`src/rtl/tx_frame_arbiter.sv`:
```
// tx_frame_arbiter
// Merges two byte sources into framed writes on a serial TX FIFO.
// Source A is a tape byte stream: its frames end at BURST_MAX bytes or as
// soon as A has nothing to offer while the FIFO has room.
// Source B is a status message: its frames end on the byte flagged by i_b_last.
// Every frame starts with a header byte (HDR_A or HDR_B). Ties in IDLE alternate
// between the sources.
// Optional build macro TX_FRAME_CHECKSUM_EN appends an XOR checksum of the
// payload to every frame.
//
// Ports:
//   i_clock, i_reset           single clock, synchronous active-high reset
//   i_a_data/i_a_valid/o_a_ready             source A stream
//   i_b_data/i_b_valid/i_b_last/o_b_ready    source B message
//   o_fifo_data/o_fifo_write_req/i_fifo_full TX FIFO write side
//   o_busy                     frame in progress (any state but IDLE)
//   o_owner                    source of the current/last frame (0 = A, 1 = B)
module tx_frame_arbiter #(
  parameter int unsigned BURST_MAX = 64,
  parameter logic [7:0]  HDR_A     = 8'hA5,
  parameter logic [7:0]  HDR_B     = 8'h5A
) (
  input  logic       i_clock,
  input  logic       i_reset,
  input  logic [7:0] i_a_data,
  input  logic       i_a_valid,
  output logic       o_a_ready,
  input  logic [7:0] i_b_data,
  input  logic       i_b_valid,
  input  logic       i_b_last,
  output logic       o_b_ready,
  output logic [7:0] o_fifo_data,
  output logic       o_fifo_write_req,
  input  logic       i_fifo_full,
  output logic       o_busy,
  output logic       o_owner
);

  localparam logic [2:0] StIdle = 3'd0;
  localparam logic [2:0] StHdr  = 3'd1;
  localparam logic [2:0] StPayA = 3'd2;
  localparam logic [2:0] StPayB = 3'd3;
  localparam logic [2:0] StChk  = 3'd4;

`ifdef TX_FRAME_CHECKSUM_EN
  localparam logic [2:0] StEnd = StChk;
`else
  localparam logic [2:0] StEnd = StIdle;
`endif

  localparam logic [7:0] BurstMax = BURST_MAX[7:0];

  logic [2:0] state_q, state_d;
  logic       owner_q, owner_d;
  logic       last_grant_q, last_grant_d;  // 1 = B was granted last
  logic [7:0] cnt_q, cnt_d;

  logic       wr;
  logic [7:0] wr_data;
  logic       a_rdy;
  logic       b_rdy;
  logic       grant;

`ifdef TX_FRAME_CHECKSUM_EN
  logic [7:0] csum_q, csum_d;
`endif

  always_comb begin
    state_d      = state_q;
    owner_d      = owner_q;
    last_grant_d = last_grant_q;
    cnt_d        = cnt_q;
    wr           = 1'b0;
    wr_data      = 8'h00;
    a_rdy        = 1'b0;
    b_rdy        = 1'b0;
    grant        = 1'b0;
`ifdef TX_FRAME_CHECKSUM_EN
    csum_d       = csum_q;
`endif

    case (state_q)
      StIdle: begin
        if (i_a_valid || i_b_valid) begin
          // On a tie, serve whoever was not served last
          grant        = (i_a_valid && i_b_valid) ? ~last_grant_q : i_b_valid;
          owner_d      = grant;
          last_grant_d = grant;
          state_d      = StHdr;
        end
      end

      StHdr: begin
        if (!i_fifo_full) begin
          wr      = 1'b1;
          wr_data = owner_q ? HDR_B : HDR_A;
          state_d = owner_q ? StPayB : StPayA;
          cnt_d   = 8'd0;
`ifdef TX_FRAME_CHECKSUM_EN
          csum_d  = 8'h00;
`endif
        end
      end

      StPayA: begin
        a_rdy = ~i_fifo_full;
        if (!i_fifo_full) begin
          if (i_a_valid) begin
            wr      = 1'b1;
            wr_data = i_a_data;
            cnt_d   = cnt_q + 8'd1;
`ifdef TX_FRAME_CHECKSUM_EN
            csum_d  = csum_q ^ i_a_data;
`endif
            if (cnt_q + 8'd1 == BurstMax) state_d = StEnd;
          end else begin
            // A has nothing to send while the FIFO has room: close the frame
            state_d = StEnd;
          end
        end
      end

      StPayB: begin
        b_rdy = ~i_fifo_full;
        if (!i_fifo_full && i_b_valid) begin
          wr      = 1'b1;
          wr_data = i_b_data;
`ifdef TX_FRAME_CHECKSUM_EN
          csum_d  = csum_q ^ i_b_data;
`endif
          if (i_b_last) state_d = StEnd;
        end
      end

`ifdef TX_FRAME_CHECKSUM_EN
      StChk: begin
        if (!i_fifo_full) begin
          wr      = 1'b1;
          wr_data = csum_q;
          state_d = StIdle;
        end
      end
`endif

      default: state_d = StIdle;
    endcase
  end

  always_ff @(posedge i_clock) begin
    if (i_reset) begin
      state_q      <= StIdle;
      owner_q      <= 1'b0;
      last_grant_q <= 1'b1;
      cnt_q        <= 8'd0;
`ifdef TX_FRAME_CHECKSUM_EN
      csum_q       <= 8'h00;
`endif
    end else begin
      state_q      <= state_d;
      owner_q      <= owner_d;
      last_grant_q <= last_grant_d;
      cnt_q        <= cnt_d;
`ifdef TX_FRAME_CHECKSUM_EN
      csum_q       <= csum_d;
`endif
    end
  end

  // Reset masks all handshakes so an abandoned frame leaves no trailing write
  assign o_fifo_write_req = wr & ~i_reset;
  assign o_fifo_data      = i_reset ? 8'h00 : wr_data;
  assign o_a_ready        = a_rdy & ~i_reset;
  assign o_b_ready        = b_rdy & ~i_reset;
  assign o_busy           = (state_q != StIdle);
  assign o_owner          = owner_q;

endmodule
```
`config.mk`:
```
export PLATFORM = asap7
export DESIGN_NAME = tx_frame_arbiter
export DESIGN_NICKNAME = d
export VERILOG_FILES = /design/src/rtl/tx_frame_arbiter.sv
export SDC_FILE = /design/constraint.sdc
export NUM_CORES = 1
export LEC_CHECK = 0
export BUFFER_PORTS_ARGS = -buffer_cell BUFx2_ASAP7_75t_R
export CORE_MARGIN = 2.5
export CORE_UTILIZATION = 45
export CORNER = WC
export CTS_CLUSTER_SIZE = 8
export DETAILED_ROUTE_END_ITERATION = 10
export PLACE_DENSITY = 0.73
export SYNTH_ARGS = -nofsm -noshare
export SYNTH_HDL_FRONTEND = slang
export SYNTH_SLANG_ARGS = --single-unit
```
`constraint.sdc`:
```
# times in ps, capacitances in fF
create_clock -name i_clock -period 570 [get_ports i_clock]
set_clock_uncertainty 20 [all_clocks]
set_input_delay 28.5 -clock i_clock [delete_from_list [all_inputs] [get_ports i_clock]]
set_output_delay 28.5 -clock i_clock [all_outputs]
set_load 2 [all_outputs]
```
# After elaboration in Yosys (flattened, before gate mapping)
# Index checks and enable logic that the tools add are counted.
# totals
register_bits,13
input_bits,22
output_inout_bits,13
elab_cells,60
# classes
n_addsub,1
eq_ne,11
mux,28
n_bitwise,6
reduce_logical,10
# ops
op,count
$mux 8,9
$pmux 8 s3,1
$mux 3,7
$pmux 8 s2,1
$ne 2x2->1 const B,6
$pmux 3 s4,1
$add 8x1->8 const B,1
$eq 8x7->1 const B,1
$mux 1,8
$eq 3x2->1 const B,2
$reduce_and 6->1,1
$reduce_and 4->1,1
$and 1x1->1,3
$eq 3x1->1 const B,1
$logic_not 3->1,1
$ne 3x3->1 const B,1
$not 1->1,3
$pmux 1 s3,1
$reduce_bool 3->1,1
$logic_and 1x1->1,2
$reduce_and 2->1,1
$reduce_bool 2->1,1
$logic_not 1->1,1
$logic_or 1x1->1,1

# Depth between registers and ports, before layout
# Gate-level depths: netlist (run 1).
# depth
ltp_word,6
ltp_mapped,6
depth_no_buf,5

# Worst setup path before layout (run 1)
# No wires, ideal clock.
# synth_path
kind,reg-to-reg
from,register cnt_q[1]
to,register state_q[1]
setup_time_ps,30.0
arrival_time_ps,374.5
required_ps,520.0
path_slack_ps,145.5
path_stages_with_launch,6
n_path_buf,0
synth_period_minus_slack_ps,424.5
path_cell_list,DFFHQNx1 > OR5x2 > OR4x1 > AND2x4 > OR5x1 > OAI21x1
# synth_via
elab_chain_len,4
# synth_rtl
item,line_no,source
"start, declared",56,"logic [7:0] cnt_q, cnt_d;"
"start signal, assigned",162,cnt_q <= cnt_d;
$add 8x1->8,115,if (cnt_q + 8'd1 == BurstMax) state_d = StEnd;
$eq 8x7->1,115,
$ne 3x3->1 (no line),-,
$reduce_and 6->1 (no line),-,
"end signal, assigned",151,state_q <= StIdle;
"end signal, assigned",159,state_q <= state_d;
"end, declared",53,"logic [2:0] state_q, state_d;"
# No other way between the ends.
# A chain may end at the register's enable or synchronous reset.

# Worst setup path in the final report (run 1)
# layout_path
from,register state_q[1]
to,output o_fifo_data[3]
# layout_via
elab_chain_len,3
word_cells_on_any_way,5
classes_between,eq/ne: 3; mux: 2
# layout_rtl
item,line_no,source
$eq 3x2->1 / $eq 3x1->1 (equally long branches),82,case (state_q)
$pmux 8 s3 (*),82,
$mux 8 (*),171,assign o_fifo_data = i_reset ? 8'h00 : wr_data;
"end, declared",32,"output logic [7:0] o_fifo_data,"
# Every way passes the cells marked *; elsewhere a longest branch is shown, timed or not.

==> summary.txt, run 1 <==
STA
  • Final worst path period need: 500.8 ps
  • Fmax: 1.997 GHz
  • Slew headroom: 0.4605
  • RSZ-0062 raised after global routing: false
  • Crit share post-route: 0.8786
  • Slew at the pin with the worst max-slew slack: 172.6 ps
  • Max-slew violation count: 0
  • Hold Fails Final Rpt: 0
  • Final Setup Violations: 0
  • Setup TNS: 0 ps

Worst setup path
  • Most frequent CP cell: AND2x2
  • Worst r2r path cells: 5
  • Setup CP Type: register to primary output
  • Critical R2R Capture: state_q[1]
  • Worst path max stage delay: 146 ps
  • Slowest CP cell: DFFHQNx1
  • CP Data Required Time: 522 ps
  • Critical path capture point type: primary output
  • Flop2flop setup slack: 130 ps
  • Arrival time at the worst endpoint: 452 ps
  • CP Cell Sequence: INVx2 -> AND3x2 -> AND2x2 -> AO221x1 -> AND2x2 -> BUFx2
  • Max Fanout on Critical Path: 15
  • CP Capture Point: o_fifo_data[3]
  • Reg2reg start: cnt_q[1]
  • Crit path launch: state_q[1]
  • Worst setup SP type: register

Clock network
  • Cts hold-fix bufs: 1
  • Post CTS Setup Buffer Count: 0
  • TritonCTS clock tree: built
  • Htree depth: 1
  • # clock sinks: 12
  • Root buf cell: BUFx2
  • Clock buffer depth: 2
  • Clock Pin Slew Worst Setup and Hold Paths: 36 ps
  • Post-CTS resize count: 0
  • Insertion delay to the later sink of the worst-skew pair: 63 ps
  • CTS buffer count: 3

Synthesis
  • Post-synthesis sequential area ratio: 0.2755
  • Synth warn: 1
  • Synth area leaders: DFFHQNx1, AO221x1, AND2x2, NOR2x1, AND3x1
  • Synthesis-stage register bit count: 12
  • Synth Area per Inst: 0.1165 sq um
  • Mapped cell area: 12.70 sq um
  • Post-synthesis instance total: 109
  • Post-synth cell types: 26
  • Synthesized Nets: 131
  • Synth top area share: 0.2755
  • Area leader, netlist: DFFHQNx1

GRT
  • First-pass GRT wire length: 523 um
  • Total grt overflow: 0
  • Pin count of the biggest net entering global routing: 16
  • All-layer global routing usage: 0.03797
  • Vias in the first global route: 1100

Power
  • Seq pwr share: 0.372
  • Clk pwr share: 0.164
  • Lkg Pwr: 207.7 nW
  • Cell Int Power: 51.73 uW
  • Gate power share: 0.464
  • NetSw: 31.72 uW
  • Sw Ratio: 0.3792
  • PD cells: 5123 nW/um^2
  • VDD IR-drop max: 2.339 mV
  • Total power: 83.65 uW

Drt
  • DRC: 0
  • Routed Antenna Nets: 0
  • Vias per cell: 6.244
  • DR vias: 1124
  • Initial DRC Count: 21
  • Final wirelength: 330 um
  • DR pass1 iterations: 2
  • Wirelength per Cell: 1.833 um

Finish
  • Area Overhead vs Synth: 28.59%
  • Final nets: 167
  • Design Area, Final: 16.33 sq um
  • Commonest non-fill, non-tap cell in the layout: BUFx2
  • Most frequent cells in the layout: BUFx2, INVx1, AND2x2
  • # diodes: 0
  • Layout cell share with drive strength beyond 1: 0.4514
  • Util after Layout: 0.6415

Place
  • Cell area after placement: 15.92 sq um
  • Hpwl dp: 278.4 um
  • PortBufs: 34
  • Placer Congestion: 0.4762

Floorplanning
  • Die span in y: 10.31 um
  • Site Rows: 18
  • Boundary Pins: 35
  • Core ar.: 25.46 sq um
  • Die width: 10.31 um
  • Initial Util: 0.4988
  • Die footprint: 106.3 sq um

Status
  • Status: completed

Job
  • Max cap viols: 0

Worst hold path
  • HP Class: input port to register
[flip-flops by register name, indices dropped and copies added, names as in the netlist]
register,flops
o_owner,1
cnt_q,8
state_q,2
last_grant_q,1
[kinds of logic after synthesis]
logic type             count (synthesis)  synth area share
XOR/XNOR                               1           0.01263
AO/OA/AOI/OAI                         25            0.2514
buffers and inverters                 19           0.07692
AND/OR/NAND/NOR                       52            0.3835
flip-flops                            12            0.2755
[area by class of cell]
cell class	instances	area, sq um
Tap cell	36	1.050
Timing Repair Buffer	35	2.552
Sequential cell	12	3.499
Inverter	15	0.6707
Fill cell	147	9.127
Multi-Input combinational cell	78	8.223
Clock buffer	4	0.3353
[through the flow]
step	setup slack (ps)	hold WS [ps]	cells
after floorplan	145.5	30.91	109
after global placement	139.1	59.83	175
after detailed placement	135.6	61.53	175
after CTS	67.68	11.38	180
after global routing	51.44	14.44	180
final	69.20	10.61	180
[synth_stat cells]
cell	count
AND2x4	1
AO21x1	2
BUFx2	3
AOI211x1	2
BUFx3	1
OA21x2	3
INVx1	14
NOR2x1	8
AND3x1	7
AO221x1	9
AND4x1	2
OR4x1	5
OR5x2	1
AND2x2	13
OR2x2	2
NAND2x1	4
INVx2	1
XNOR2x2	1
OR3x1	6
NOR3x1	1
OAI21x1	3
AOI21x1	3
OA211x2	3
OR5x1	1
DFFHQNx1	12
AND3x2	1
[critical path: cells and delay by family (launching register included)]
kind / cells / cell delay, ps
simple gates: 3 / 138
flops: 1 / 146
compound gates: 1 / 45
buf+inv: 2 / 60
[routing by layer]
layer,share of wire,vias up,wire length (um),global-route usage
M4,0.12,31,39,0.02961
M5,0.11,0,36,0.02468
M6,0,0,0,0
M3,0.44,74,146,0.06573
M2,0.33,559,108,0.06844
M7,0,-,0,0
M1,-,460,-,-
[worst min-delay path by stage]
| stage | start | to | slack, ps | cells past startpoint |
|---|---|---|---|---|
| CTS | i_reset | cnt_q[4] | 11 | 3 |
| detailed placement | i_reset | cnt_q[6] | 62 | 2 |
| finish | i_reset | cnt_q[6] | 11 | 3 |
| floorplan | i_reset | cnt_q[2] | 31 | 2 |
| global placement | i_reset | cnt_q[6] | 60 | 2 |
| global route | i_reset | cnt_q[4] | 14 | 3 |
[power by group through the flow]
stage,clock (mW),combinational [mW],sequential [mW]
6_report,0.0137,0.0388,0.0311
5_1_grt,0.0143,0.0409,0.0315
4_1_cts,0.0138,0.0392,0.0311
3_5_place_dp,0,0.0389,0.0320
3_3_place_gp,0,0.0386,0.0318
2_1_floorplan,0,0.0345,0.0277
Note: power is estimated with default switching activity, not from simulation.
==> inputs of run 2 (changes only) <==
- CELL_PAD_IN_SITES_DETAIL_PLACEMENT: not set -> 0
- CELL_PAD_IN_SITES_GLOBAL_PLACEMENT: not set -> 1
- CORE_UTILIZATION: 45 -> 37
- PLACE_DENSITY: 0.73 -> not set
- PLACE_DENSITY_LB_ADDON: not set -> 0.1
==> run 2 against run 1 <==
Compared with the run above:
- clock power down 3%
- worst setup slack improved by 0.41 ps
- die area up 11%
- via count decreased by 0.89%
- maximum frequency about the same
- non-clock buffer count unchanged
- combinational power is essentially flat
- final area up 0.71%
- first-iteration DRC count up 43%
- clock-buffer cell count is the same
- largest cell class unchanged
- highest routed layer unchanged
==> summary.txt, run 2 (synthesis gave the netlist of run 1 again) <==
Status
  • Status: completed

Drt
  • M3 wire len: 133 um (-8.9%)
  • M4 wire len: 41 um (+5.1%)
  • M2 Wirelength: 152 um (+41%)
  • DR pass1 iterations: 3 (+1)
  • Wirelength per Cell: 1.853 um (+1.1%)
  • Routed Antenna Nets: 0 (unchanged)
  • Final wirelength: 341 um (+3.3%)
  • DRC: 0 (unchanged)
  • Vias per cell: 6.054 (-3.0%)
  • Initial DRC Count: 30 (+43%)
  • DR vias: 1114 (-0.89%)

Floorplanning
  • Die span in y: 10.86 um (+5.3%)
  • Die footprint: 117.9 sq um (+11%)
  • Initial Util: 0.4070 (-0.09183)
  • Die width: 10.86 um (+5.3%)
  • Core ar.: 31.20 sq um (+23%)
  • Site Rows: 20 (+2)
  • Boundary Pins: 35 (unchanged)

Finish
  • Fin cells: 184 (+2.2%)
  • # diodes: 0 (unchanged)
  • # fillers: 158 (+7.5%)
  • Multi-input combinational cell area: 8.223 sq um (unchanged)
  • Flip-flop count of the largest register after layout: 8 (unchanged)
  • Commonest non-fill, non-tap cell in the layout: BUFx2
  • Area Overhead vs Synth: 29.51%
  • Register area: 3.499 sq um (unchanged)
  • Layout cell share with drive strength beyond 1: 0.4514 (unchanged)
  • Most frequent cells in the layout: BUFx2, INVx1, AND2x2
  • Largest registers: cnt_q (8), state_q (2)
  • Final nets: 167 (unchanged)
  • Design Area, Final: 16.45 sq um (+0.71%)
  • Util after Layout: 0.5271 (-0.1144)
  • Reg with most FFs: cnt_q

GRT
  • Pin count of the biggest net entering global routing: 16 (unchanged)
  • First-pass GRT wire length: 535 um (+2.3%)
  • All-layer global routing usage: 0.03414 (-0.003830)
  • Total grt overflow: 0 (unchanged)
  • Vias in the first global route: 1061 (-3.5%)

Clock network
  • # clock sinks: 12 (unchanged)
  • CTS buffer count: 3 (unchanged)
  • Htree depth: 1 (unchanged)
  • Clock Pin Slew Worst Setup and Hold Paths: 38 ps (about the same)
  • Clock buffer depth: 2 (unchanged)
  • TritonCTS clock tree: built
  • Insertion delay to the later sink of the worst-skew pair: 61 ps (-2 ps)
  • Post-CTS resize count: 0 (unchanged)
  • Root buf cell: BUFx2
  • Post CTS Setup Buffer Count: 0 (unchanged)

Job
  • Max cap viols: 0 (unchanged)

Worst setup path
  • Critical R2R Capture: cnt_q[7]
  • Worst r2r path cells: 5 (unchanged)
  • Max Fanout on Critical Path: 15 (unchanged)
  • Critical path capture point type: primary output
  • Worst setup SP type: register
  • Setup CP Type: register to primary output
  • Arrival time at the worst endpoint: 452 ps (about the same)
  • Reg2reg start: state_q[0]
  • CP Data Required Time: 522 ps (about the same)
  • Flop2flop setup slack: 130 ps (about the same)

Place
  • Cell area after placement: 16.04 sq um (+0.73%)
  • PortBufs: 34 (unchanged)
  • Hpwl dp: 288.9 um (+3.8%)
  • Placed Cells incl. Taps: 179 (+2.3%)
  • Placer Congestion: 0.4806 (+0.92%)

STA
  • Setup TNS: 0 ps (unchanged)
  • Hold Fails Final Rpt: 0 (unchanged)
  • Crit share post-route: 0.8779 (about the same)
  • Final Setup Violations: 0 (unchanged)
  • Max-slew violation count: 0 (unchanged)
  • RSZ-0062 raised after global routing: false
  • Fmax: 1.998 GHz (about the same)
  • Slew headroom: 0.4727 (+0.01213)
  • Slew at the pin with the worst max-slew slack: 168.7 ps (-3.882 ps)
  • Final worst path period need: 500.4 ps (-0.4066 ps)

Power
  • Sw Ratio: 0.3770 (-0.002167)
  • PD cells: 5070 nW/um^2 (-1.0%)
  • Total power: 83.38 uW (-0.33%)
  • Cell Int Power: 51.74 uW (about the same)
  • VDD IR-drop max: 2.501 mV (+6.9%)
  • Gate power share: 0.466 (+0.002)
  • Lkg Pwr: 207.7 nW (unchanged)
  • Seq pwr share: 0.373 (about the same)
  • NetSw: 31.44 uW (-0.90%)
  • Clk pwr share: 0.160 (-0.004)

Worst hold path
  • Hold EP: cnt_q[6]
  • Hold Path Cell Cnt: 3 (unchanged)
  • Hold_sp: i_reset
  • HP Class: input port to register
-- run 2: cell counts in the layout (fill, tap and decap cells not counted) --
No cell type changed its count.
-- run 2: worst max path at each step --
stage | start | end | cells after the start
floorplan | cnt_q[1] | state_q[1] | 5
global placement | cnt_q[1] | state_q[1] | 5
detailed placement | cnt_q[1] | state_q[1] | 5
CTS | state_q[1] | o_fifo_data[7] | 6
global route | state_q[1] | o_fifo_data[7] | 6
finish | state_q[1] | o_fifo_data[7] | 6
-- run 2: cell type report --
class                   count  area share
inverters                  15     0.04078
well taps                  40     0.07092
repair buffers             35      0.1551
clock buffers               4     0.02039
flip-flops and latches     12      0.2128
multi-input cells          78      0.5000
-- run 2: metal layers --
metal,part of all wire,GRT usage,vias to the layer above
M3,0.39,0.05446,72
M5,0.041,0.01149,0
M6,0,0,0
M2,0.45,0.08180,573
M1,-,-,460
M4,0.12,0.02026,9
M7,0,0,-
-- run 2: stage by stage --
stage / hold slack (ps) / worst slack, ps
final: 14.51 / 69.60
after global routing: 16.75 / 50.90
after global placement: 59.96 / 140.1
after floorplan: 30.91 / 145.5
after detailed placement: 62.55 / 136.8
after CTS: 16.07 / 66.75
-- run 2: worst max-delay path: stages, from the launching register on --
cell      delay (ps)
DFFHQNx1         144
INVx2             30
AND3x2            57
AND2x2            51
AO221x1           45
AND2x2            30
BUFx2             32
-- run 2: power by group through the flow --
| stage | sequential, mW | combinational (mW) | clock (mW) |
|---|---|---|---|
| after floorplan | 0.0277 | 0.0345 | 0 |
| after global placement | 0.0319 | 0.0388 | 0 |
| after detailed placement | 0.0320 | 0.0391 | 0 |
| after CTS | 0.0311 | 0.0393 | 0.0136 |
| after global routing | 0.0314 | 0.0412 | 0.0142 |
| final | 0.0311 | 0.0389 | 0.0133 |
-- run 2: what timing repair did --
| item | in CTS | in global routing |
|---|---|---|
| hold endpoints to repair | 3 | 0 |
| setup endpoints to repair | 0 | 0 |
| hold buffers | 1 | 0 |
==> inputs of run 3 (changes only) <==
- CORE_UTILIZATION: 37 -> 39
- CTS_BUF_LIST: not set -> BUFx8_ASAP7_75t_R
- MAX_ROUTING_LAYER: not set -> M5
- RECOVER_POWER: not set -> 50
==> run 3 against run 2 <==
Compared with the run above:
- final cell count down 0.54%
- routed wire length shrank 3.2%
- sequential cell count did not move
- worst hold slack improved by 2.9 ps
- via count rose by 1.7%
- maximum frequency down 1.1%
- sequential share of layout area is 0.22 points lower
- sequential power hardly changed
- power is 8.7% higher
- non-clock buffer count is the same
- global-route usage rose by 1.2 points
- highest routed layer unchanged
==> summary.txt, run 3 (synthesis gave the netlist of run 1 again) <==
Finish
  • Multi-input combinational cell area: 8.209 sq um (-0.18%)
  • # fillers: 198 (+25%)
  • Most frequent cells in the layout: BUFx2, INVx1, AND2x2
  • Register area: 3.499 sq um (unchanged)
  • Area Overhead vs Synth: 30.89%
  • Commonest non-fill, non-tap cell in the layout: BUFx2
  • Reg with most FFs: cnt_q
  • Final nets: 167 (unchanged)
  • Largest registers: cnt_q (8), state_q (2)
  • Layout cell share with drive strength beyond 1: 0.4406 (-0.01083)
  • Flip-flop count of the largest register after layout: 8 (unchanged)
  • Util after Layout: 0.5481 (+0.02097)
  • # diodes: 0 (unchanged)

Drt
  • DR pass1 iterations: 4 (+1)
  • DR vias: 1133 (+1.7%)
  • Final wirelength: 330 um (-3.2%)
  • Wirelength per Cell: 1.803 um (-2.7%)
  • DRC: 0 (unchanged)
  • Initial DRC Count: 58 (+93%)
  • Routed Antenna Nets: 0 (unchanged)
  • Vias per cell: 6.191 (+2.3%)

Worst setup path
  • Setup CP Type: register to primary output
  • Worst setup SP type: register
  • Worst path depth: 6 (unchanged)
  • Most frequent CP cell: AND2x2
  • Arrival time at the worst endpoint: 457 ps (+5 ps)
  • Critical R2R Capture: cnt_q[7]
  • Worst path buffer plus inverter count: 2 (unchanged)
  • Worst r2r path cells: 5 (unchanged)
  • Worst path max stage delay: 140 ps (-5 ps)
  • Flop2flop setup slack: 138 ps (+8 ps)
  • CP Cell Sequence: INVx2 -> AND3x1 -> AND2x2 -> AO221x1 -> AND2x2 -> BUFx2
  • Reg2reg start: state_q[0]
  • Slowest CP cell: DFFHQNx1
  • CP Data Required Time: 522 ps (about the same)
  • Max Fanout on Critical Path: 15 (unchanged)
  • Top delay family on crit path: simple AND/OR/NAND/NOR gates
  • Critical path capture point type: primary output

Floorplanning
  • Core ar.: 30.33 sq um (-2.8%)
  • Die footprint: 114.6 sq um (-2.8%)
  • Site Rows: 20 (unchanged)
  • Initial Util: 0.4187 (+0.01174)
  • Die span in y: 10.71 um (-1.4%)
  • Die width: 10.71 um (-1.4%)
  • Boundary Pins: 35 (unchanged)

Clock network
  • Insertion delay to the later sink of the worst-skew pair: 61 ps (about the same)
  • Htree depth: 1 (unchanged)
  • Post CTS Setup Buffer Count: 0 (unchanged)
  • Clock buffer depth: 2 (unchanged)
  • CTS buffer count: 3 (unchanged)
  • Clock Pin Slew Worst Setup and Hold Paths: 17 ps (-21 ps)
  • Root buf cell: BUFx8
  • TritonCTS clock tree: built
  • # clock sinks: 12 (unchanged)

STA
  • Slew at the pin with the worst max-slew slack: 174.8 ps (+6.040 ps)
  • Crit share post-route: 0.8872 (+0.009329)
  • Max-slew violation count: 0 (unchanged)
  • Hold Fails Final Rpt: 0 (unchanged)
  • Final worst path period need: 505.7 ps (+5.317 ps)
  • Fmax: 1.977 GHz (-1.1%)
  • Slew headroom: 0.4538 (-0.01888)
  • Final Setup Violations: 0 (unchanged)
  • Setup TNS: 0 ps (unchanged)
  • RSZ-0062 raised after global routing: false

GRT
  • Vias in the first global route: 1096 (+3.3%)
  • First-pass GRT wire length: 507 um (-5.2%)
  • Total grt overflow: 0 (unchanged)
  • Pin count of the biggest net entering global routing: 16 (unchanged)
  • All-layer global routing usage: 0.04662 (+0.01249)

Worst hold path
  • Hold Path Cell Cnt: 3 (unchanged)
  • Hold EP: cnt_q[4]
  • Hold_sp: i_reset
  • HP Class: input port to register

Place
  • PortBufs: 34 (unchanged)
  • Placer Congestion: 0.5002 (+4.1%)
  • Hpwl dp: 280.8 um (-2.8%)

Power
  • Lkg Pwr: 212.0 nW (+2.1%)
  • VDD IR-drop max: 3.223 mV (+29%)
  • PD cells: 5452 nW/um^2 (+7.5%)

Job
  • Max cap viols: 0 (unchanged)

Status
  • Status: completed
==> run 3: cell count changes in the layout (fill, tap and decap cells not counted), sizes merged <==
cell	previous run	this run
BUF	39	38
==> run 3: report_power, final <==
| part | internal (mW) | total, mW | leakage (nW) | switching, mW |
|---|---|---|---|---|
| sequential | 0.0246 | 0.0314 | 31.8 | 0.00674 |
| combinational | 0.0206 | 0.0386 | 170 | 0.0178 |
| clock | 0.0139 | 0.0206 | 9.90 | 0.00668 |
==> run 3: final cells by class <==
cell class	count	area share
Clock buffer	3	0.03158
Inverter	15	0.04035
Multi-Input combinational cell	78	0.4939
Sequential cell	12	0.2105
Tap cell	40	0.07018
Timing Repair Buffer	35	0.1535
==> run 3: timing repair <==
| item | in CTS | in global routing |
|---|---|---|
| gates resized for setup | 0 | 0 |
| hold buffers | 1 | 0 |
| endpoints found under the hold margin | 3 | 0 |
==> run 3: per-layer routing <==
metal | global-route usage | vias to the layer above | wire length (um)
M1 | - | 459 | -
M2 | 0.06121 | 577 | 105
M3 | 0.06554 | 67 | 155
M4 | 0.02784 | 30 | 39
M5 | 0.02310 | 0 | 30
M6 | - | 0 | 0
M7 | - | - | 0
==> run 3: per-stage QoR <==
| step | power, mW | setup slack (ps) | instances | cell area, sq um | hold WS, ps |
|---|---|---|---|---|---|
| after floorplan | 0.06222 | 145.5 | 109 | 12.70 | 30.91 |
| after global placement | 0.07067 | 138.4 | 179 | 16.04 | 60.65 |
| after detailed placement | 0.07082 | 133.5 | 179 | 16.04 | 62.07 |
| after CTS | 0.09136 | 73.00 | 183 | 16.64 | 18.70 |
| after global routing | 0.09404 | 51.07 | 183 | 16.62 | 22.18 |
| final | 0.09061 | 64.29 | 183 | 16.62 | 17.44 |
==> run 3: worst max-delay path by stage <==
stage / from / to / slack, ps
after floorplan: cnt_q[1] / state_q[1] / 145
after global placement: cnt_q[1] / state_q[1] / 138
after detailed placement: cnt_q[1] / state_q[1] / 134
after CTS: state_q[1] / o_fifo_data[3] / 73
after global routing: state_q[1] / o_fifo_data[3] / 51
final: state_q[1] / o_fifo_data[3] / 64
==> run 3: worst reg2reg max path: stages, from the launching register on <==
cell and delay, ps:
DFFHQNx1 135, INVx1 46, OR4x1 85, OR3x1 57, OA211x2 50, OR2x2 36
